--- src/rtl/ucsbece154b_perf_pkg.sv ---
// Shared definitions for the pipeline performance monitor:
// counter indices, counter count and FSM state encoding.
package ucsbece154b_perf_pkg;

    localparam int NUM_CNT    = 7;
    localparam int CNT_CYCLES = 0;
    localparam int CNT_INSTR  = 1;
    localparam int CNT_BRANCH = 2;
    localparam int CNT_BR_MISS = 3;
    localparam int CNT_JUMP   = 4;
    localparam int CNT_J_MISS = 5;
    localparam int CNT_STALL  = 6;
    localparam int RD_OVF     = 7;

    typedef enum logic [1:0] {
        ST_IDLE = 2'd0,
        ST_RUN  = 2'd1,
        ST_DONE = 2'd2
    } state_t;

endpackage

--- src/rtl/ucsbece154b_perf_ctr.sv ---
// One event counter with wrap or saturate behaviour and a sticky overflow flag.
module ucsbece154b_perf_ctr #(
    parameter int CNT_W    = 32,
    parameter int INC_W    = 2,
    parameter int SATURATE = 0
) (
    input  logic             clk,
    input  logic             reset,
    input  logic             clear,
    input  logic             en,
    input  logic [INC_W-1:0] inc,
    output logic [CNT_W-1:0] count,
    output logic             ovf
);

    // One extra bit catches the carry out of the counter.
    logic [CNT_W:0] sum;
    assign sum = {1'b0, count} + (CNT_W+1)'(inc);

    always_ff @(posedge clk) begin
        if (reset || clear) begin
            count <= '0;
            ovf   <= 1'b0;
        end else if (en) begin
            if (sum[CNT_W]) begin
                ovf   <= 1'b1;
                count <= (SATURATE != 0) ? '1 : sum[CNT_W-1:0];
            end else begin
                count <= sum[CNT_W-1:0];
            end
        end
    end

endmodule

--- src/rtl/ucsbece154b_perf_monitor.sv ---
// Performance monitor: per-lane event qualification, popcount increments,
// run/done FSM with idle-based end detection, snapshot bank and read port.
module ucsbece154b_perf_monitor
    import ucsbece154b_perf_pkg::*;
#(
    parameter int LANES      = 2,
    parameter int CNT_W      = 32,
    parameter int SATURATE   = 0,
    parameter int IDLE_LIMIT = 16
) (
    input  logic             clk,
    input  logic             reset,
    input  logic [LANES-1:0] valid_i,
    input  logic [LANES-1:0] is_branch_i,
    input  logic [LANES-1:0] is_jump_i,
    input  logic [LANES-1:0] mispredict_i,
    input  logic             stall_i,
    input  logic             done_i,
    input  logic             clear_i,
    input  logic             snapshot_i,
    input  logic [2:0]       rd_sel_i,
    output logic [CNT_W-1:0] rd_data_o,
    output logic [6:0]       ovf_o,
    output logic [1:0]       state_o,
    output logic             done_o
);

    localparam int INC_W = $clog2(LANES + 1);

    function automatic logic [INC_W-1:0] popcnt(input logic [LANES-1:0] v);
        popcnt = '0;
        for (int k = 0; k < LANES; k++) popcnt = popcnt + INC_W'(v[k]);
    endfunction

    state_t state, state_nxt;
    logic [7:0] idle_cnt;
    logic       any_valid, cnt_en, idle_hit;
    logic [LANES-1:0] br, jmp;
    logic [NUM_CNT-1:0][INC_W-1:0] inc;
    logic [NUM_CNT-1:0][CNT_W-1:0] cnt;
    logic [NUM_CNT-1:0][CNT_W-1:0] shadow;
    logic [NUM_CNT-1:0]            ovf;
    logic [CNT_W-1:0]              rd_mux;

    assign any_valid = |valid_i;
    // The IDLE->RUN cycle itself is counted, so enable covers it too.
    assign cnt_en    = (state == ST_RUN) || (state == ST_IDLE && any_valid);
    assign idle_hit  = !any_valid && ((idle_cnt + 8'd1) >= 8'(IDLE_LIMIT));

    assign br  = valid_i & is_branch_i;
    assign jmp = valid_i & is_jump_i & ~is_branch_i;

    assign inc[CNT_CYCLES]  = INC_W'(1);
    assign inc[CNT_INSTR]   = popcnt(valid_i);
    assign inc[CNT_BRANCH]  = popcnt(br);
    assign inc[CNT_BR_MISS] = popcnt(br & mispredict_i);
    assign inc[CNT_JUMP]    = popcnt(jmp);
    assign inc[CNT_J_MISS]  = popcnt(jmp & mispredict_i);
    assign inc[CNT_STALL]   = INC_W'(stall_i);

    for (genvar g = 0; g < NUM_CNT; g++) begin : g_ctr
        ucsbece154b_perf_ctr #(
            .CNT_W    (CNT_W),
            .INC_W    (INC_W),
            .SATURATE (SATURATE)
        ) u_ctr (
            .clk   (clk),
            .reset (reset),
            .clear (clear_i),
            .en    (cnt_en),
            .inc   (inc[g]),
            .count (cnt[g]),
            .ovf   (ovf[g])
        );
    end

    always_ff @(posedge clk) begin
        if (reset) state <= ST_IDLE;
        else       state <= state_nxt;
    end

    always_comb begin
        state_nxt = state;
        if (clear_i) begin
            state_nxt = ST_IDLE;
        end else begin
            case (state)
                ST_IDLE: if (any_valid) state_nxt = ST_RUN;
                ST_RUN:  if (done_i || idle_hit) state_nxt = ST_DONE;
                ST_DONE: state_nxt = ST_DONE;
                default: state_nxt = ST_IDLE;
            endcase
        end
    end

    always_ff @(posedge clk) begin
        if (reset || clear_i) idle_cnt <= '0;
        else if (cnt_en)      idle_cnt <= any_valid ? 8'd0 : idle_cnt + 8'd1;
    end

    // Snapshot wins over clear so a simultaneous clear still captures pre-clear values.
    always_ff @(posedge clk) begin
        if (reset)           shadow <= '0;
        else if (snapshot_i) shadow <= cnt;
        else if (clear_i)    shadow <= '0;
    end

    always_comb begin
        rd_mux = '0;
        if (rd_sel_i == 3'(RD_OVF)) rd_mux = CNT_W'(ovf);
        for (int i = 0; i < NUM_CNT; i++)
            if (rd_sel_i == 3'(i)) rd_mux = shadow[i];
    end

    always_ff @(posedge clk) begin
        if (reset) rd_data_o <= '0;
        else       rd_data_o <= rd_mux;
    end

    assign ovf_o   = ovf;
    assign state_o = state;
    assign done_o  = (state == ST_DONE);

endmodule

--- config.mk ---
export PLATFORM = ihp-sg13g2
export DESIGN_NAME = ucsbece154b_perf_monitor
export DESIGN_NICKNAME = d
export VERILOG_FILES = /design/src/rtl/ucsbece154b_perf_pkg.sv /design/src/rtl/ucsbece154b_perf_ctr.sv /design/src/rtl/ucsbece154b_perf_monitor.sv
export SDC_FILE = /design/constraint.sdc
export NUM_CORES = 1
export LEC_CHECK = 0
export ABC_AREA = 1
export BUFFER_PORTS_ARGS = -buffer_cell sg13g2_buf_1
export CORE_MARGIN = 25
export CORE_UTILIZATION = 44
export DETAILED_ROUTE_END_ITERATION = 10
export PLACE_DENSITY_LB_ADDON = 0.12
export SYNTH_ARGS = -nofsm -noshare
export SYNTH_HDL_FRONTEND = slang
export SYNTH_SLANG_ARGS = --single-unit
--- constraint.sdc ---
create_clock -name clk -period 3.4 [get_ports clk]
set_clock_uncertainty 0.15 [all_clocks]
set_input_delay 0.17 -clock clk [delete_from_list [all_inputs] [get_ports clk]]
set_output_delay 0.17 -clock clk [all_outputs]
set_load 0.01 [all_outputs]
--- ihp-sg13g2_excerpts/config.mk ---
# From ihp-sg13g2/config.mk (excerpt)
# The design's config.mk overrides what is set with ?=.
export DONT_USE_CELLS += \
sg13g2_lgcp_1 \
sg13g2_sighold \
sg13g2_slgcp_1 \
sg13g2_dfrbp_2
export CORE_MARGIN ?= 17.5
export PLACE_DENSITY ?= 0.65
export MIN_ROUTING_LAYER    ?= Metal2
export MAX_ROUTING_LAYER    ?= Metal5
--- ihp-sg13g2_excerpts/tech.lef ---
# From ihp-sg13g2/lef/sg13g2_tech.lef (excerpt)
LAYER Metal2
  TYPE ROUTING ;
  DIRECTION VERTICAL ;
  PITCH 0.48 ;
  WIDTH 0.20 ;
END Metal2
LAYER Metal3
  TYPE ROUTING ;
  DIRECTION HORIZONTAL ;
  PITCH 0.42 ;
  WIDTH 0.20 ;
END Metal3
LAYER Metal4
  TYPE ROUTING ;
  DIRECTION VERTICAL ;
  PITCH 0.48 ;
  WIDTH 0.20 ;
END Metal4
LAYER Metal5
  TYPE ROUTING ;
  DIRECTION HORIZONTAL ;
  PITCH 0.42 ;
  WIDTH 0.20 ;
END Metal5
# From ihp-sg13g2/lef/sg13g2_stdcell.lef (excerpt)
SITE CoreSite
  CLASS CORE ;
  SIZE 0.48 BY 3.78 ;
END CoreSite
--- ihp-sg13g2_excerpts/setRC.tcl ---
# From ihp-sg13g2/setRC.tcl (excerpt)
# kohm/um and pF/um, for estimates until the routed wires are extracted.
set_layer_rc -layer Metal2 -resistance 2.53519E-03 -capacitance 1.69121E-04
set_layer_rc -layer Metal3 -resistance 1.54329E-03 -capacitance 1.82832E-04
set_layer_rc -layer Metal4 -resistance 6.31424E-04 -capacitance 1.66454E-04
set_layer_rc -layer Metal5 -resistance 6.84051E-04 -capacitance 8.57431E-05
set_wire_rc -signal -resistance 2.07259E-03 -capacitance 1.73072E-04
set_wire_rc -clock -resistance 2.48603E-03 -capacitance 1.44812E-04
--- ihp-sg13g2_excerpts/cells.lib ---
/* Parts of the Liberty data used for synthesis and timing (excerpt, values as in the source).
   Cells: for some kinds of gate, the type with the most total area after synthesis of the first
   run. Some cells of the worst setup path after layout of the first run are included. Some of that
   path's arcs have their delay table, with only the index points near the path's slews and loads.
   The other tables are samples, cut to their first index points. Everything else is left out. */
/* ihp-sg13g2/lib/sg13g2_stdcell_typ_1p20V_25C.lib */
library (sg13g2_stdcell_typ_1p20V_25C) {
  delay_model : table_lookup;
  capacitive_load_unit (1,pf);
  leakage_power_unit : "1pW";
  time_unit : "1ns";
  voltage_unit : "1V";
  nom_temperature : 25;
  nom_voltage : 1.2;
  operating_conditions (sg13g2_stdcell_typ_1p20V_25C) {
    process : 1;
    temperature : 25;
    voltage : 1.2;
  }
  lu_table_template (TIMING_DELAY_7x7ds1) {
    variable_1 : input_net_transition;
    variable_2 : total_output_net_capacitance;
  }
  power_lut_template (passive_POWER_7x1ds1) {
    variable_1 : input_transition_time;
  }
  cell (sg13g2_a21oi_2) {
    area : 14.5152;
    pin (Y) {
      direction : "output";
      function : "!((A1*A2)+B1)";
      timing () {
        related_pin : "A2";
        timing_sense : negative_unate;
        timing_type : combinational;
        cell_rise (TIMING_DELAY_7x7ds1) {
          index_1 ("0.0186, 0.0966, 0.174");
          index_2 ("0.001, 0.0468, 0.078");
          values ( \
            "0.0509954, 0.185723, 0.276053", \
            "0.0785486, 0.218856, 0.309313", \
            "0.0945351, 0.246691, 0.338073" \
          );
        }
      }
    }
    pin (A1) {
      direction : "input";
      capacitance : 0.00581304;
    }
    pin (A2) {
      direction : "input";
      capacitance : 0.00608028;
    }
    pin (B1) {
      direction : "input";
      capacitance : 0.00564011;
    }
  }
  cell (sg13g2_a22oi_1) {
    area : 10.8486;
    cell_leakage_power : 138.865;
    pin (Y) {
      direction : "output";
      function : "!((A1*A2)+(B1*B2))";
    }
    pin (A1) {
      direction : "input";
      capacitance : 0.00310361;
    }
    pin (A2) {
      direction : "input";
      capacitance : 0.00309569;
    }
    pin (B1) {
      direction : "input";
      capacitance : 0.00303787;
    }
    pin (B2) {
      direction : "input";
      capacitance : 0.00301539;
    }
  }
  cell (sg13g2_buf_1) {
    area : 7.2576;
    cell_leakage_power : 110.317;
    pin (X) {
      direction : "output";
      function : "A";
      timing () {
        related_pin : "A";
        timing_sense : positive_unate;
        timing_type : combinational;
        cell_rise (TIMING_DELAY_7x7ds1) {
          index_1 ("0.0186, 0.0966");
          index_2 ("0.001, 0.0234");
          values ( \
            "0.0497009, 0.115315", \
            "0.0829743, 0.149228" \
          );
        }
      }
    }
    pin (A) {
      direction : "input";
      capacitance : 0.00226339;
    }
  }
  cell (sg13g2_dfrbpq_1) {
    area : 48.9888;
    cell_leakage_power : 510.516;
    pin (Q) {
      direction : "output";
      function : "IQ";
    }
    pin (CLK) {
      direction : "input";
      capacitance : 0.00276968;
      internal_power () {
        rise_power (passive_POWER_7x1ds1) {
          index_1 ("0.0186, 0.0966, 0.174");
          values ( \
            "0.0110468, 0.0106605, 0.0106869" \
          );
        }
      }
    }
    pin (D) {
      direction : "input";
      capacitance : 0.00141962;
    }
    pin (RESET_B) {
      direction : "input";
      capacitance : 0.00508666;
    }
    ff (IQ,IQN) {
      clear : "RESET_B'";
      clocked_on : "CLK";
      next_state : "D";
    }
  }
  cell (sg13g2_inv_1) {
    area : 5.4432;
    pin (Y) {
      direction : "output";
      function : "!(A)";
      timing () {
        related_pin : "A";
        timing_sense : negative_unate;
        timing_type : combinational;
        cell_rise (TIMING_DELAY_7x7ds1) {
          index_1 ("0.0966, 0.174, 0.3294");
          index_2 ("0.001, 0.0234, 0.039");
          values ( \
            "0.0398334, 0.127379, 0.172342", \
            "0.0494593, 0.16103, 0.211237", \
            "0.06145, 0.213087, 0.276414" \
          );
        }
      }
    }
    pin (A) {
      direction : "input";
      capacitance : 0.00286745;
    }
  }
  cell (sg13g2_nand2_1) {
    area : 7.2576;
    pin (Y) {
      direction : "output";
      function : "!(A*B)";
      timing () {
        related_pin : "A";
        timing_sense : negative_unate;
        timing_type : combinational;
        cell_fall (TIMING_DELAY_7x7ds1) {
          index_1 ("0.0186, 0.0966, 0.174");
          index_2 ("0.001, 0.0234");
          values ( \
            "0.0301493, 0.124142", \
            "0.0529312, 0.165599", \
            "0.0657727, 0.201198" \
          );
        }
      }
    }
    pin (A) {
      direction : "input";
      capacitance : 0.00288593;
    }
    pin (B) {
      direction : "input";
      capacitance : 0.00297812;
    }
  }
  cell (sg13g2_nor2_1) {
    area : 7.2576;
    cell_leakage_power : 82.9235;
    pin (Y) {
      direction : "output";
      function : "!(A+B)";
      timing () {
        related_pin : "B";
        timing_sense : negative_unate;
        timing_type : combinational;
        cell_fall (TIMING_DELAY_7x7ds1) {
          index_1 ("0.0186, 0.0966");
          index_2 ("0.001, 0.0234");
          values ( \
            "0.0219387, 0.0737406", \
            "0.0431965, 0.119781" \
          );
        }
      }
    }
    pin (A) {
      direction : "input";
      capacitance : 0.00304068;
    }
    pin (B) {
      direction : "input";
      capacitance : 0.00291906;
    }
  }
}
---- Use of the excerpt's cells after synthesis of the first run ----
instances and area
  cell type         number  area (sq um)
  dfrbpq_1          497     24347.4
  nor2_1            488     3541.7
  a22oi_1           300     3254.6
  buf_1             173     1255.6
  inv_1             191     1039.7
  nand2_1           131     950.7
  a21oi_2           1       14.5
  other types (29)  621     6319.6
  all cells         2402    40723.8

---- Slew, load and delay along the final worst setup path of the first run ----
Loads are pin plus wire capacitance. Wire resistance can move a delay away from a plain table lookup.
start of the path
  path kind ............................... input -> register
  arrival at the input port ............... 0.1700 ns
arc by arc
  cell type         arc    transitions  input wire delay (ns)  input slew (ns)  fanout  load capacitance (pF)  arc delay (ns)  output arrival (ns)
  dlygate4sd3_1     A->X   rise->rise   0.0002                 0.0003           1       0.0074                 0.3576          0.5278
  buf_1             A->X   rise->rise   0.0001                 0.0499           4       0.0190                 0.1157          0.6436
  nor2_2            B->Y   rise->fall   0.0002                 0.0849           4       0.0266                 0.0853          0.7291
  a21oi_2           A2->Y  fall->rise   0.0004                 0.0712           1       0.0094                 0.0949          0.8244
  buf_8             A->X   rise->rise   0.0000                 0.0685           4       0.0439                 0.0966          0.9210
  nand2_2           A->Y   rise->fall   0.0008                 0.0359           2       0.0074                 0.0470          0.9687
  nor2b_1           A->Y   fall->rise   0.0000                 0.0401           2       0.0129                 0.1139          1.0827
  nand2_2           A->Y   rise->fall   0.0003                 0.1231           2       0.0123                 0.0846          1.1676
  nor2b_2           A->Y   fall->rise   0.0001                 0.0631           3       0.0204                 0.1036          1.2714
  nand2_2           A->Y   rise->fall   0.0004                 0.1037           2       0.0175                 0.0940          1.3656
  nor2b_1           A->Y   fall->rise   0.0003                 0.0741           2       0.0116                 0.1186          1.4846
  nand2_2           A->Y   rise->fall   0.0001                 0.1169           2       0.0108                 0.0791          1.5638
  [... 4 more ...]  n/a    n/a          n/a                    n/a              n/a     n/a                    n/a             n/a
  nor2b_2           A->Y   fall->rise   0.0001                 0.0539           2       0.0208                 0.1017          1.9739
  nand2_2           A->Y   rise->fall   0.0006                 0.1042           2       0.0110                 0.0766          2.0511
  nor2b_2           A->Y   fall->rise   0.0002                 0.0567           3       0.0218                 0.1058          2.1571
  nand2_2           A->Y   rise->fall   0.0005                 0.1085           2       0.0110                 0.0776          2.2352
  nor2b_2           A->Y   fall->rise   0.0001                 0.0573           3       0.0189                 0.0969          2.3322
  nand2_2           A->Y   rise->fall   0.0004                 0.0972           2       0.0281                 0.1200          2.4527
  inv_1             A->Y   fall->rise   0.0007                 0.1034           3       0.0170                 0.1047          2.5582
  nand2_1           A->Y   rise->fall   0.0002                 0.0906           3       0.0234                 0.1618          2.7202
  nor2_1            B->Y   fall->rise   0.0008                 0.1442           3       0.0161                 0.1724          2.8934
  and2_1            A->X   rise->rise   0.0001                 0.1625           2       0.0079                 0.1382          3.0317
  nor2_1            B->Y   rise->fall   0.0000                 0.0478           1       0.0053                 0.0417          3.0734
  nor3_1            C->Y   fall->rise   0.0000                 0.0366           1       0.0034                 0.0828          3.1563
end of the path
  arrival time ............................ 3.1563 ns
  required time ........................... 3.4309 ns
  slack ................................... 0.2746 ns

==> impl_metrics.toml, run 1 <==
[status]
status = "finished, violations left"
violations = "max-fanout violations"

[floorplanning]
dieWidth_um = 354
core_um2 = 91700
die_area_um2 = 126000
die_y_um = 354
ioPinCount = 59
initial_core_util_pct = 44.4
fp-row-count = 80
tap_cells = 0

[power_and_ir_drop]
power_switching_w = 0.00205
clkPwrFrac_pct = 38.9
cellLeakagePower_nw = 2900
p_per_area_nw_per_um2 = 278
swShare_pct = 15.1
intPower_w = 0.0115
peakVddDrop_v = 0.00675
power_frac_comb_pct = 2.4
seqPwrFrac_pct = 58.6

[logic_synthesis]
synth_ff_type = "dfrbpq_1"
yosysMostFrequentCell = "dfrbpq_1"
synthCells = 2402
synthTopCellsByCount = "497 x dfrbpq_1, 488 x nor2_1, 300 x a22oi_1"
ys_top_cells_by_area = "dfrbpq_1 60%, nor2_1 8.7%, a22oi_1 8.0%"
synth-seq-area-share_pct = 59.8
synth_seq_cells = 497
synth_area_leader_cell = "dfrbpq_1"
syn_area_um2 = 40700
synth_area_per_cell_um2 = 17.0
yosys_warnings = 1
synthDistinctLibCells = 36
synth_top_area_share_pct = 59.8

[route]
top_layer_used = "Metal5"
vias = 17800
drt-vias-per-instance = 5.79
wl_metal3_mm = 43.2
ant_nets = 0
drcViolationCount = 0
drtIter0Drc = 948
wl_mm = 88.6
wl_per_cell_um = 28.8
route.layer.metal2.wl_mm = 43.4
metal4WireLength_mm = 1.93
dr.pass1.iters = 5

[global_routing]
grt-ovfl-total = 0
antenna_found_initial = 0
grt_max_degree = 17
track_usage_pct = 9.10
grt_pass1_wl_mm = 133
grt_pass1_vias = 18200

[run]
drv_cap = 0

[critical_path]
path_common_cell = "nand2_2"
crit_arrival_ns = 3.16
worstPathMaxFanout = 4
slowest_delay_ns = 0.36
cp-start-kind = "input pin"
crit_family = "simple AND/OR/NAND/NOR gates"
worst-path-buf-inv = 4
worstSetupPathType = "input pin to register"
endpoint_kind = "register"
cp_slowest_cell = "dlygate4sd3_1"
required_ns = 3.43

[sta]
max_slew_margin_pct = 83.0
rsz0062_at_grt = "no"
final-setup-viol-count = 0
maxSlewViolCount = 0
worst_pin_slew_ns = 0.427
fin_crit_ns = 3.13
clock.fmax_mhz = 320
tns_ns = 0
drv_fanout = 1
period_share_pct = 91.9
report.final.hold_viol_count = 0

[clock_tree]
root_buffer = "buf_16"
clockBufferDepth = 3
tritoncts = "done"
cts_buffers = 80
clk_pin_slew_ns = 0.02
clk_latency_ns = 0.32
htree_num_levels = 4
cts.sinks = 497

[finish]
n_fill_cell = 5154
layout.nets = 3092
n_antenna_cell = 0
stdcell_area_um2 = 48700
drive_gt1_share_pct = 5.30
areaGrowthSynthToFinish_pct = 19.6

[placed_design]
placed_cell_area_um2 = 44800
gpl.final_weighted_congestion = 0.484
dp_hpwl_mm = 70.3
io_buffers = 58

[worst_hold_path]
hold_path.class = "input pin to register"
-- area by class of cell --
cell class	instances	area, um2	share of cell area [%]
clock buffers	82	3720	7.63
inverters	194	1070	2.20
tie cells	497	3610	7.40
repair buffers	282	2180	4.48
multi-input cells	1523	13800	28.3
clock inverters	1	5.44	0.0112
flip-flops and latches	497	24300	50.0
-- worst paths after layout --
kind,from,to,slack (ns),cells after the start
hold reg to reg,idle_cnt[3]$_SDFFE_PP0P_,idle_cnt[3]$_SDFFE_PP0P_,0.14,2
setup reg to reg,g_ctr[1].u_ctr.count[0]$_SDFFE_PP0P_,g_ctr[1].u_ctr.count[24]$_SDFFE_PP0P_,0.41,22
hold / removal,is_jump_i[0],g_ctr[4].u_ctr.count[0]$_SDFFE_PP0P_,0.06,5
setup / recovery,valid_i[1],g_ctr[6].u_ctr.count[29]$_SDFFE_PP0P_,0.27,28
-- placed cells by master (no fill, tap or decap), drive strengths merged --
| cell | Yosys | layout |
|---|---|---|
| nand3b | 2 | 2 |
| or2 | 1 | 1 |
| buf | 187 | 354 |
| tiehi | 1 | 497 |
| nor2 | 502 | 502 |
| a21oi | 74 | 74 |
| dfrbpq | 497 | 497 |
| inv | 194 | 195 |
| o21ai | 22 | 22 |
| a21o | 1 | 1 |
| nand3 | 30 | 30 |
| xor2 | 2 | 2 |
| nand2 | 147 | 147 |
| nor4 | 8 | 8 |
| nand2b | 3 | 3 |
| nor3 | 222 | 222 |
| nand4 | 39 | 39 |
| xnor2 | 7 | 7 |
| and4 | 4 | 4 |
| dlygate4sd3 | 0 | 10 |
| and3 | 9 | 9 |
| a22oi | 300 | 300 |
| a221oi | 23 | 23 |
| nor2b | 88 | 88 |
| and2 | 39 | 39 |
-- state kept, by name, indices dropped and copies added (netlist names) --
register	flops
g_ctr.u_ctr.ovf	7
g_ctr.u_ctr.count	224
rd_data_o	32
state_o	2
shadow	224
idle_cnt	8
-- timing repair --
action / 4_1_cts / 5_1_grt
setup endpoints to repair: 0 / 20
hold buffers: 10 / 0
setup buffers: 0 / 3
hold endpoints to repair: 17 / 0
resized for setup: 0 / 6
-- stage by stage --
stage	hold slack [ns]	total power (W)	std cells	util, %	setup WS [ns]
3_5_place_dp	0.137	0.00832	2980	48.8	0.0799
6_report	0.0607	0.0136	3076	53.1	0.275
2_1_floorplan	0.120	0.00821	2898	-	0.794
4_1_cts	0.00625	0.0136	3073	53.0	0.132
5_1_grt	0.0472	0.0138	3076	53.1	0.00480
3_3_place_gp	0.134	0.00832	2980	48.8	0.135
-- worst reg2reg max path, stage by stage, from the launching register on --
cell	delay, ns
dfrbpq_1	0.22
xnor2_1	0.14
nor2_1	0.07
a21oi_1	0.06
nor2_2	0.14
nand2_1	0.07
inv_1	0.06
nand2_1	0.07
nor2b_1	0.12
nand2_1	0.09
nor2b_1	0.13
nand2_1	0.10
nor2b_1	0.17
nand2_1	0.11
inv_1	0.09
nand4_1	0.16
nor2b_1	0.24
nand4_1	0.21
nor3_1	0.13
nand4_1	0.11
nor2b_1	0.10
nor2_1	0.05
nor3_1	0.07
-- cells by family after synthesis --
group                     Yosys count  share of synthesized area (%)
AOI/OAI and AO/OA                 420                           11.0
DFF                               497                           59.8
other                               1                         0.0178
buffers and inverters             381                           6.43
and+or+nand+nor                  1094                           22.4
xor gates and xnor gates            9                          0.321
-- metal layers --
metal | GRT usage (%) | up-vias
Metal1 | - | 9423
Metal2 | 20.8 | 8095
Metal3 | 16.0 | 285
Metal4 | 0.0266 | 2
Metal5 | 0 | -
-- power groups by stage --
stage          clock network, W  registers [W]  logic, W
2_1_floorplan                 0        0.00801  0.000206
3_3_place_gp                  0        0.00801  0.000307
3_5_place_dp                  0        0.00801  0.000308
4_1_cts                 0.00532        0.00795  0.000316
5_1_grt                 0.00553        0.00794  0.000370
6_report                0.00528        0.00795  0.000328
(Power assumes the default switching activity.)
==> run 2, diff against run 1 <==
CELL_PAD_IN_SITES_DETAIL_PLACEMENT = 1   (was not set)
CELL_PAD_IN_SITES_GLOBAL_PLACEMENT = 1   (was not set)
==> run 2 against run 1 <==
Compared with the run above: the run still ends with max-fanout violations unresolved; total power grew 0.20%; cell area is the same; setup slack improved by 0.017 ns; largest cell class unchanged.
==> impl_metrics.toml, run 2 (synthesis results as in run 1) <==
[finish]
drive_gt1_share_pct = 5.16
layout_common_cells = "497 x dfrbpq_1, 497 x tiehi, 488 x nor2_1, 300 x a22oi_1, 268 x buf_1"
regArea_um2 = 24300
areaGrowthSynthToFinish_pct = 19.6
final_util_pct = 53.1
layout.nets = 3095
multi_input_area_um2 = 13800
stdcell_count = 3079
n_fill_cell = 6032
n_antenna_cell = 0
stdcell_area_um2 = 48700
top_regs = "g_ctr.u_ctr.count x224, shadow x224, rd_data_o x32"

[clock_tree]
clockBufferDepth = 3
htree_num_levels = 4
clk_latency_ns = 0.34
tritoncts = "done"
clk_pin_slew_ns = 0.02
cts.sinks = 497
root_buffer = "buf_16"
cts_buffers = 80

[critical_path]
required_ns = 3.45
path_common_cell = "nand2_1"
cp-start-kind = "input pin"
worstPathMaxFanout = 4
cp_slowest_cell = "dlygate4sd3_1"
crit_arrival_ns = 3.16
worstSetupPathType = "input pin to register"
endpoint_kind = "register"
slowest_delay_ns = 0.34

[route]
dr.pass1.iters = 5
wl_per_cell_um = 31.2
metal4WireLength_mm = 1.45
vias = 18000
drtIter0Drc = 773
drcViolationCount = 0
wl_mm = 96.2
drt-vias-per-instance = 5.85
wl_metal3_mm = 45.1
ant_nets = 0
route.layer.metal2.wl_mm = 49.7

[status]
status = "finished, violations left"
violations = "max-fanout violations"

[sta]
drv_fanout = 1
report.final.hold_viol_count = 0
period_share_pct = 91.4
final-setup-viol-count = 0
maxSlewViolCount = 0
max_slew_margin_pct = 71.6
fin_crit_ns = 3.11
worst_pin_slew_ns = 0.712
clock.fmax_mhz = 322
whs_ns = 0.0596

[floorplanning]
initial_core_util_pct = 44.4
fp-row-count = 80
die_area_um2 = 126000
ioPinCount = 59
tap_cells = 0
die_y_um = 354
dieWidth_um = 354
core_um2 = 91700

[worst_hold_path]
hold_path.class = "input pin to register"

[power_and_ir_drop]
clkPwrFrac_pct = 39.0
seqPwrFrac_pct = 58.5
peakVddDrop_v = 0.00473
p_per_area_nw_per_um2 = 279
power_switching_w = 0.00208
swShare_pct = 15.3
intPower_w = 0.0115
cellLeakagePower_nw = 2640
fin_total_pwr_w = 0.0136
power_frac_comb_pct = 2.4

[global_routing]
grt-ovfl-total = 0
track_usage_pct = 9.96
grt_pass1_vias = 19300
grt_pass1_wl_mm = 145
antenna_found_initial = 0
grt_max_degree = 17

[placed_design]
gpl.final_weighted_congestion = 0.479
dp.cells = 2981
io_buffers = 58
placed_cell_area_um2 = 44800
dp_hpwl_mm = 76.0

[run]
drv_cap = 0
run 2: changes by cell type in the layout (fill, tap and decap cells not counted):
cell,before,now
nor2_1,486,488
buf_2,9,5
nor2_2,16,14
buf_1,260,268
dlygate4sd3_1,10,8
buf_4,2,3
nand2_2,17,18
nand2_1,130,129
run 2: metal layers:
layer	global-route usage [%]	vias up	part of all wire, %
Metal5	0	-	0
Metal4	0.0433	0	1.5
Metal3	16.8	216	47
Metal2	23.6	8390	52
Metal1	-	9420	-
run 2: through the flow:
| step | setup WS (ns) | setup TNS (ns) |
|---|---|---|
| final | 0.292 | 0 |
| after CTS | 0.0879 | 0 |
| after floorplan | 0.794 | 0 |
| after global placement | 0.0636 | 0 |
| after detailed placement | -0.0475 | -0.0891 |
| after global routing | -0.00336 | -0.00406 |
run 2: timing repair:
action	in CTS	in global routing
hold endpoints to repair	11	0
hold buffers	8	0
setup endpoints to repair	0	17
setup buffers	0	7
resized for setup	0	5
run 2: layout make-up:
type                    instances  share of cell area, %
flip-flops and latches        497                   50.0
clock inverters                 1                 0.0112
repair buffers                285                   4.49
multi-input cells            1523                   28.3
inverters                     194                   2.20
tie cells                     497                   7.40
clock buffers                  82                   7.63
run 2: worst paths after layout:
path	startpoint	to	slack, ns	depth (start not counted)
worst min register to register	idle_cnt[3]$_SDFFE_PP0P_	idle_cnt[3]$_SDFFE_PP0P_	0.15	2
worst max-delay path	is_jump_i[1]	g_ctr[4].u_ctr.count[30]$_SDFFE_PP0P_	0.29	25
worst min-delay path	is_branch_i[1]	g_ctr[2].u_ctr.count[0]$_SDFFE_PP0P_	0.06	5
worst max register to register	state_o[0]$_SDFFE_PP0P_	g_ctr[2].u_ctr.count[18]$_SDFFE_PP0P_	0.34	23
run 2: critical path, delay by kind of cell:
family	cells	cell delay, ns
AOI/OAI and AO/OA	1	0.05
and+or+nand+nor	21	2.42
buffers and inverters	3	0.49
run 2: power groups by stage:
stage / clock network [W] / logic [W] / registers [W]
3_3_place_gp: 0 / 0.000307 / 0.00801
4_1_cts: 0.00535 / 0.000318 / 0.00795
5_1_grt: 0.00556 / 0.000375 / 0.00794
6_report: 0.00530 / 0.000332 / 0.00795
2_1_floorplan: 0 / 0.000206 / 0.00801
3_5_place_dp: 0 / 0.000311 / 0.00801
==> run 3, diff against run 2 <==
GPL_TIMING_DRIVEN = 0   (was not set)
PLACE_DENSITY = 0.7   (was not set)
PLACE_DENSITY_LB_ADDON = not set   (was 0.12)
RECOVER_POWER = 100   (was not set)
==> run 3 against run 2 <==
Compared with the run above: the flow still finishes with violations (max-fanout violations); setup slack got worse by 0.10 ns; sequential share of layout area down 0.92 points; clock power about the same; total power increased by 0.62%.
==> impl_metrics.toml, run 3 (synthesis results as in run 1) <==
[sta]
report.final.hold_viol_count = 0
period_share_pct = 94.5
final-setup-viol-count = 0
worst_pin_slew_ns = 0.463
tns_ns = 0
rsz0062_at_grt = "yes"
max_slew_margin_pct = 81.5
maxSlewViolCount = 0
clock.fmax_mhz = 311
drv_fanout = 1
fin_crit_ns = 3.21
setup_ws_ns = 0.188
whs_ns = 0.0747

[run]
drv_cap = 0

[route]
wl_per_cell_um = 35.5
drtIter0Drc = 1305
ant_nets = 0
vias = 19100
drcViolationCount = 0
wl_metal3_mm = 50.8
metal4WireLength_mm = 5.10
drt-vias-per-instance = 6.01
dr.pass1.iters = 5
route.layer.metal2.wl_mm = 57.0
wl_mm = 113

[finish]
areaGrowthSynthToFinish_pct = 21.8
n_antenna_cell = 0
drive_gt1_share_pct = 5.31
n_fill_cell = 6071
layout.nets = 3199
stdcell_area_um2 = 49600
regArea_um2 = 24300
top_regs = "g_ctr.u_ctr.count x224, shadow x224, rd_data_o x32"
layout_common_cells = "497 x dfrbpq_1, 497 x tiehi, 484 x nor2_1, 365 x buf_1, 300 x a22oi_1"
multi_input_area_um2 = 13800

[global_routing]
grt_pass1_vias = 19600
grt_max_degree = 17
use_metal3_pct = 18.9
antenna_found_initial = 1
track_usage_pct = 11.6
busiest_layer = "Metal2"
grt-ovfl-total = 0
grt_pass1_wl_mm = 162
grt_use_metal4_pct = 0.636
metal2_usage_pct = 27.8

[power_and_ir_drop]
power_switching_w = 0.00214
cellLeakagePower_nw = 2570
seqPwrFrac_pct = 58.2
clkPwrFrac_pct = 38.9
swShare_pct = 15.7
intPower_w = 0.0115
power_frac_comb_pct = 2.9
peakVddDrop_v = 0.0105
p_per_area_nw_per_um2 = 275

[critical_path]
r2r_setup_slack_ns = 0.27
required_ns = 3.44
cp-start-kind = "input pin"
endpoint_kind = "register"
worstSetupPathType = "input pin to register"
cp_slowest_cell = "dlygate4sd3_1"
worstPathMaxFanout = 6
slowest_delay_ns = 0.37
crit_arrival_ns = 3.26
path_common_cell = "buf_1"

[floorplanning]
die_area_um2 = 126000
initial_core_util_pct = 44.4
fp-row-count = 80
tap_cells = 0
dieWidth_um = 354
core_um2 = 91700
ioPinCount = 59
die_y_um = 354

[placed_design]
io_buffers = 53
pre_cts_ws_ns = -0.0875
placed_cell_area_um2 = 45600
gpl.final_weighted_congestion = 0.499
dp_hpwl_mm = 92.3

[clock_tree]
cts_buffers = 80
clk_latency_ns = 0.34
cts.sinks = 497
clockBufferDepth = 3
root_buffer = "buf_16"
htree_num_levels = 4
clk_pin_slew_ns = 0.03
tritoncts = "done"

[worst_hold_path]
hold_path.class = "input pin to register"

[status]
violations = "max-fanout violations"
status = "finished, violations left"
-- run 3: cell type report --
| cell class | count | area share [%] |
|---|---|---|
| tie cells | 497 | 7.27 |
| clock inverters | 1 | 0.0110 |
| clock buffers | 82 | 7.49 |
| plain buffers | 186 | 3.06 |
| multi-input cells | 1523 | 27.8 |
| flip-flops and latches | 497 | 49.1 |
| repair buffers | 203 | 3.17 |
| inverters | 194 | 2.16 |
-- run 3: what timing repair did --
action,CTS,global route
setup endpoints to repair,2,19
gates resized for setup,1,7
hold buffers,8,0
setup buffers,0,16
pin swaps,0,9
endpoints found under the hold margin,11,0
-- run 3: power by group through the flow --
stage          clock network, W  logic, W  registers (W)
2_1_floorplan                 0  0.000206        0.00801
3_3_place_gp                  0  0.000320        0.00801
3_5_place_dp                  0  0.000375        0.00801
4_1_cts                 0.00536  0.000383        0.00794
5_1_grt                 0.00556  0.000437        0.00794
6_report                0.00532  0.000397        0.00795
-- run 3: path summary, 6_finish.rpt --
path / from / to / depth (start not counted)
setup / recovery: valid_i[0] / g_ctr[3].u_ctr.count[27]$_SDFFE_PP0P_ / 27
hold / removal: is_jump_i[1] / g_ctr[4].u_ctr.count[0]$_SDFFE_PP0P_ / 5
setup reg to reg: g_ctr[0].u_ctr.count[2]$_SDFFE_PP0P_ / g_ctr[0].u_ctr.count[31]$_SDFFE_PP0P_ / 18
hold reg to reg: idle_cnt[1]$_SDFFE_PP0P_ / idle_cnt[1]$_SDFFE_PP0P_ / 2
-- run 3: stage by stage --
step	util [%]	instances	total power, W
5_1_grt	54.1	3183	0.0139
3_5_place_dp	49.7	3077	0.00838
3_3_place_gp	48.7	2951	0.00833
2_1_floorplan	-	2898	0.00821
4_1_cts	54.0	3168	0.0137
6_report	54.1	3183	0.0137
-- run 3: worst max-delay path: cells and delay by family --
family / cells / cell delay (ns)
AO/OA/AOI/OAI: 1 / 0.16
XOR/XNOR: 1 / 0.15
buffers and inverters: 8 / 0.93
AND/OR/NAND/NOR: 17 / 1.83
-- run 3: layer usage --
metal   vias to the layer above  part of all wire, %
Metal5                        -                 0.12
Metal4                       18                  4.5
Metal3                      539                   45
Metal2                     8909                   50
Metal1                     9674                    -
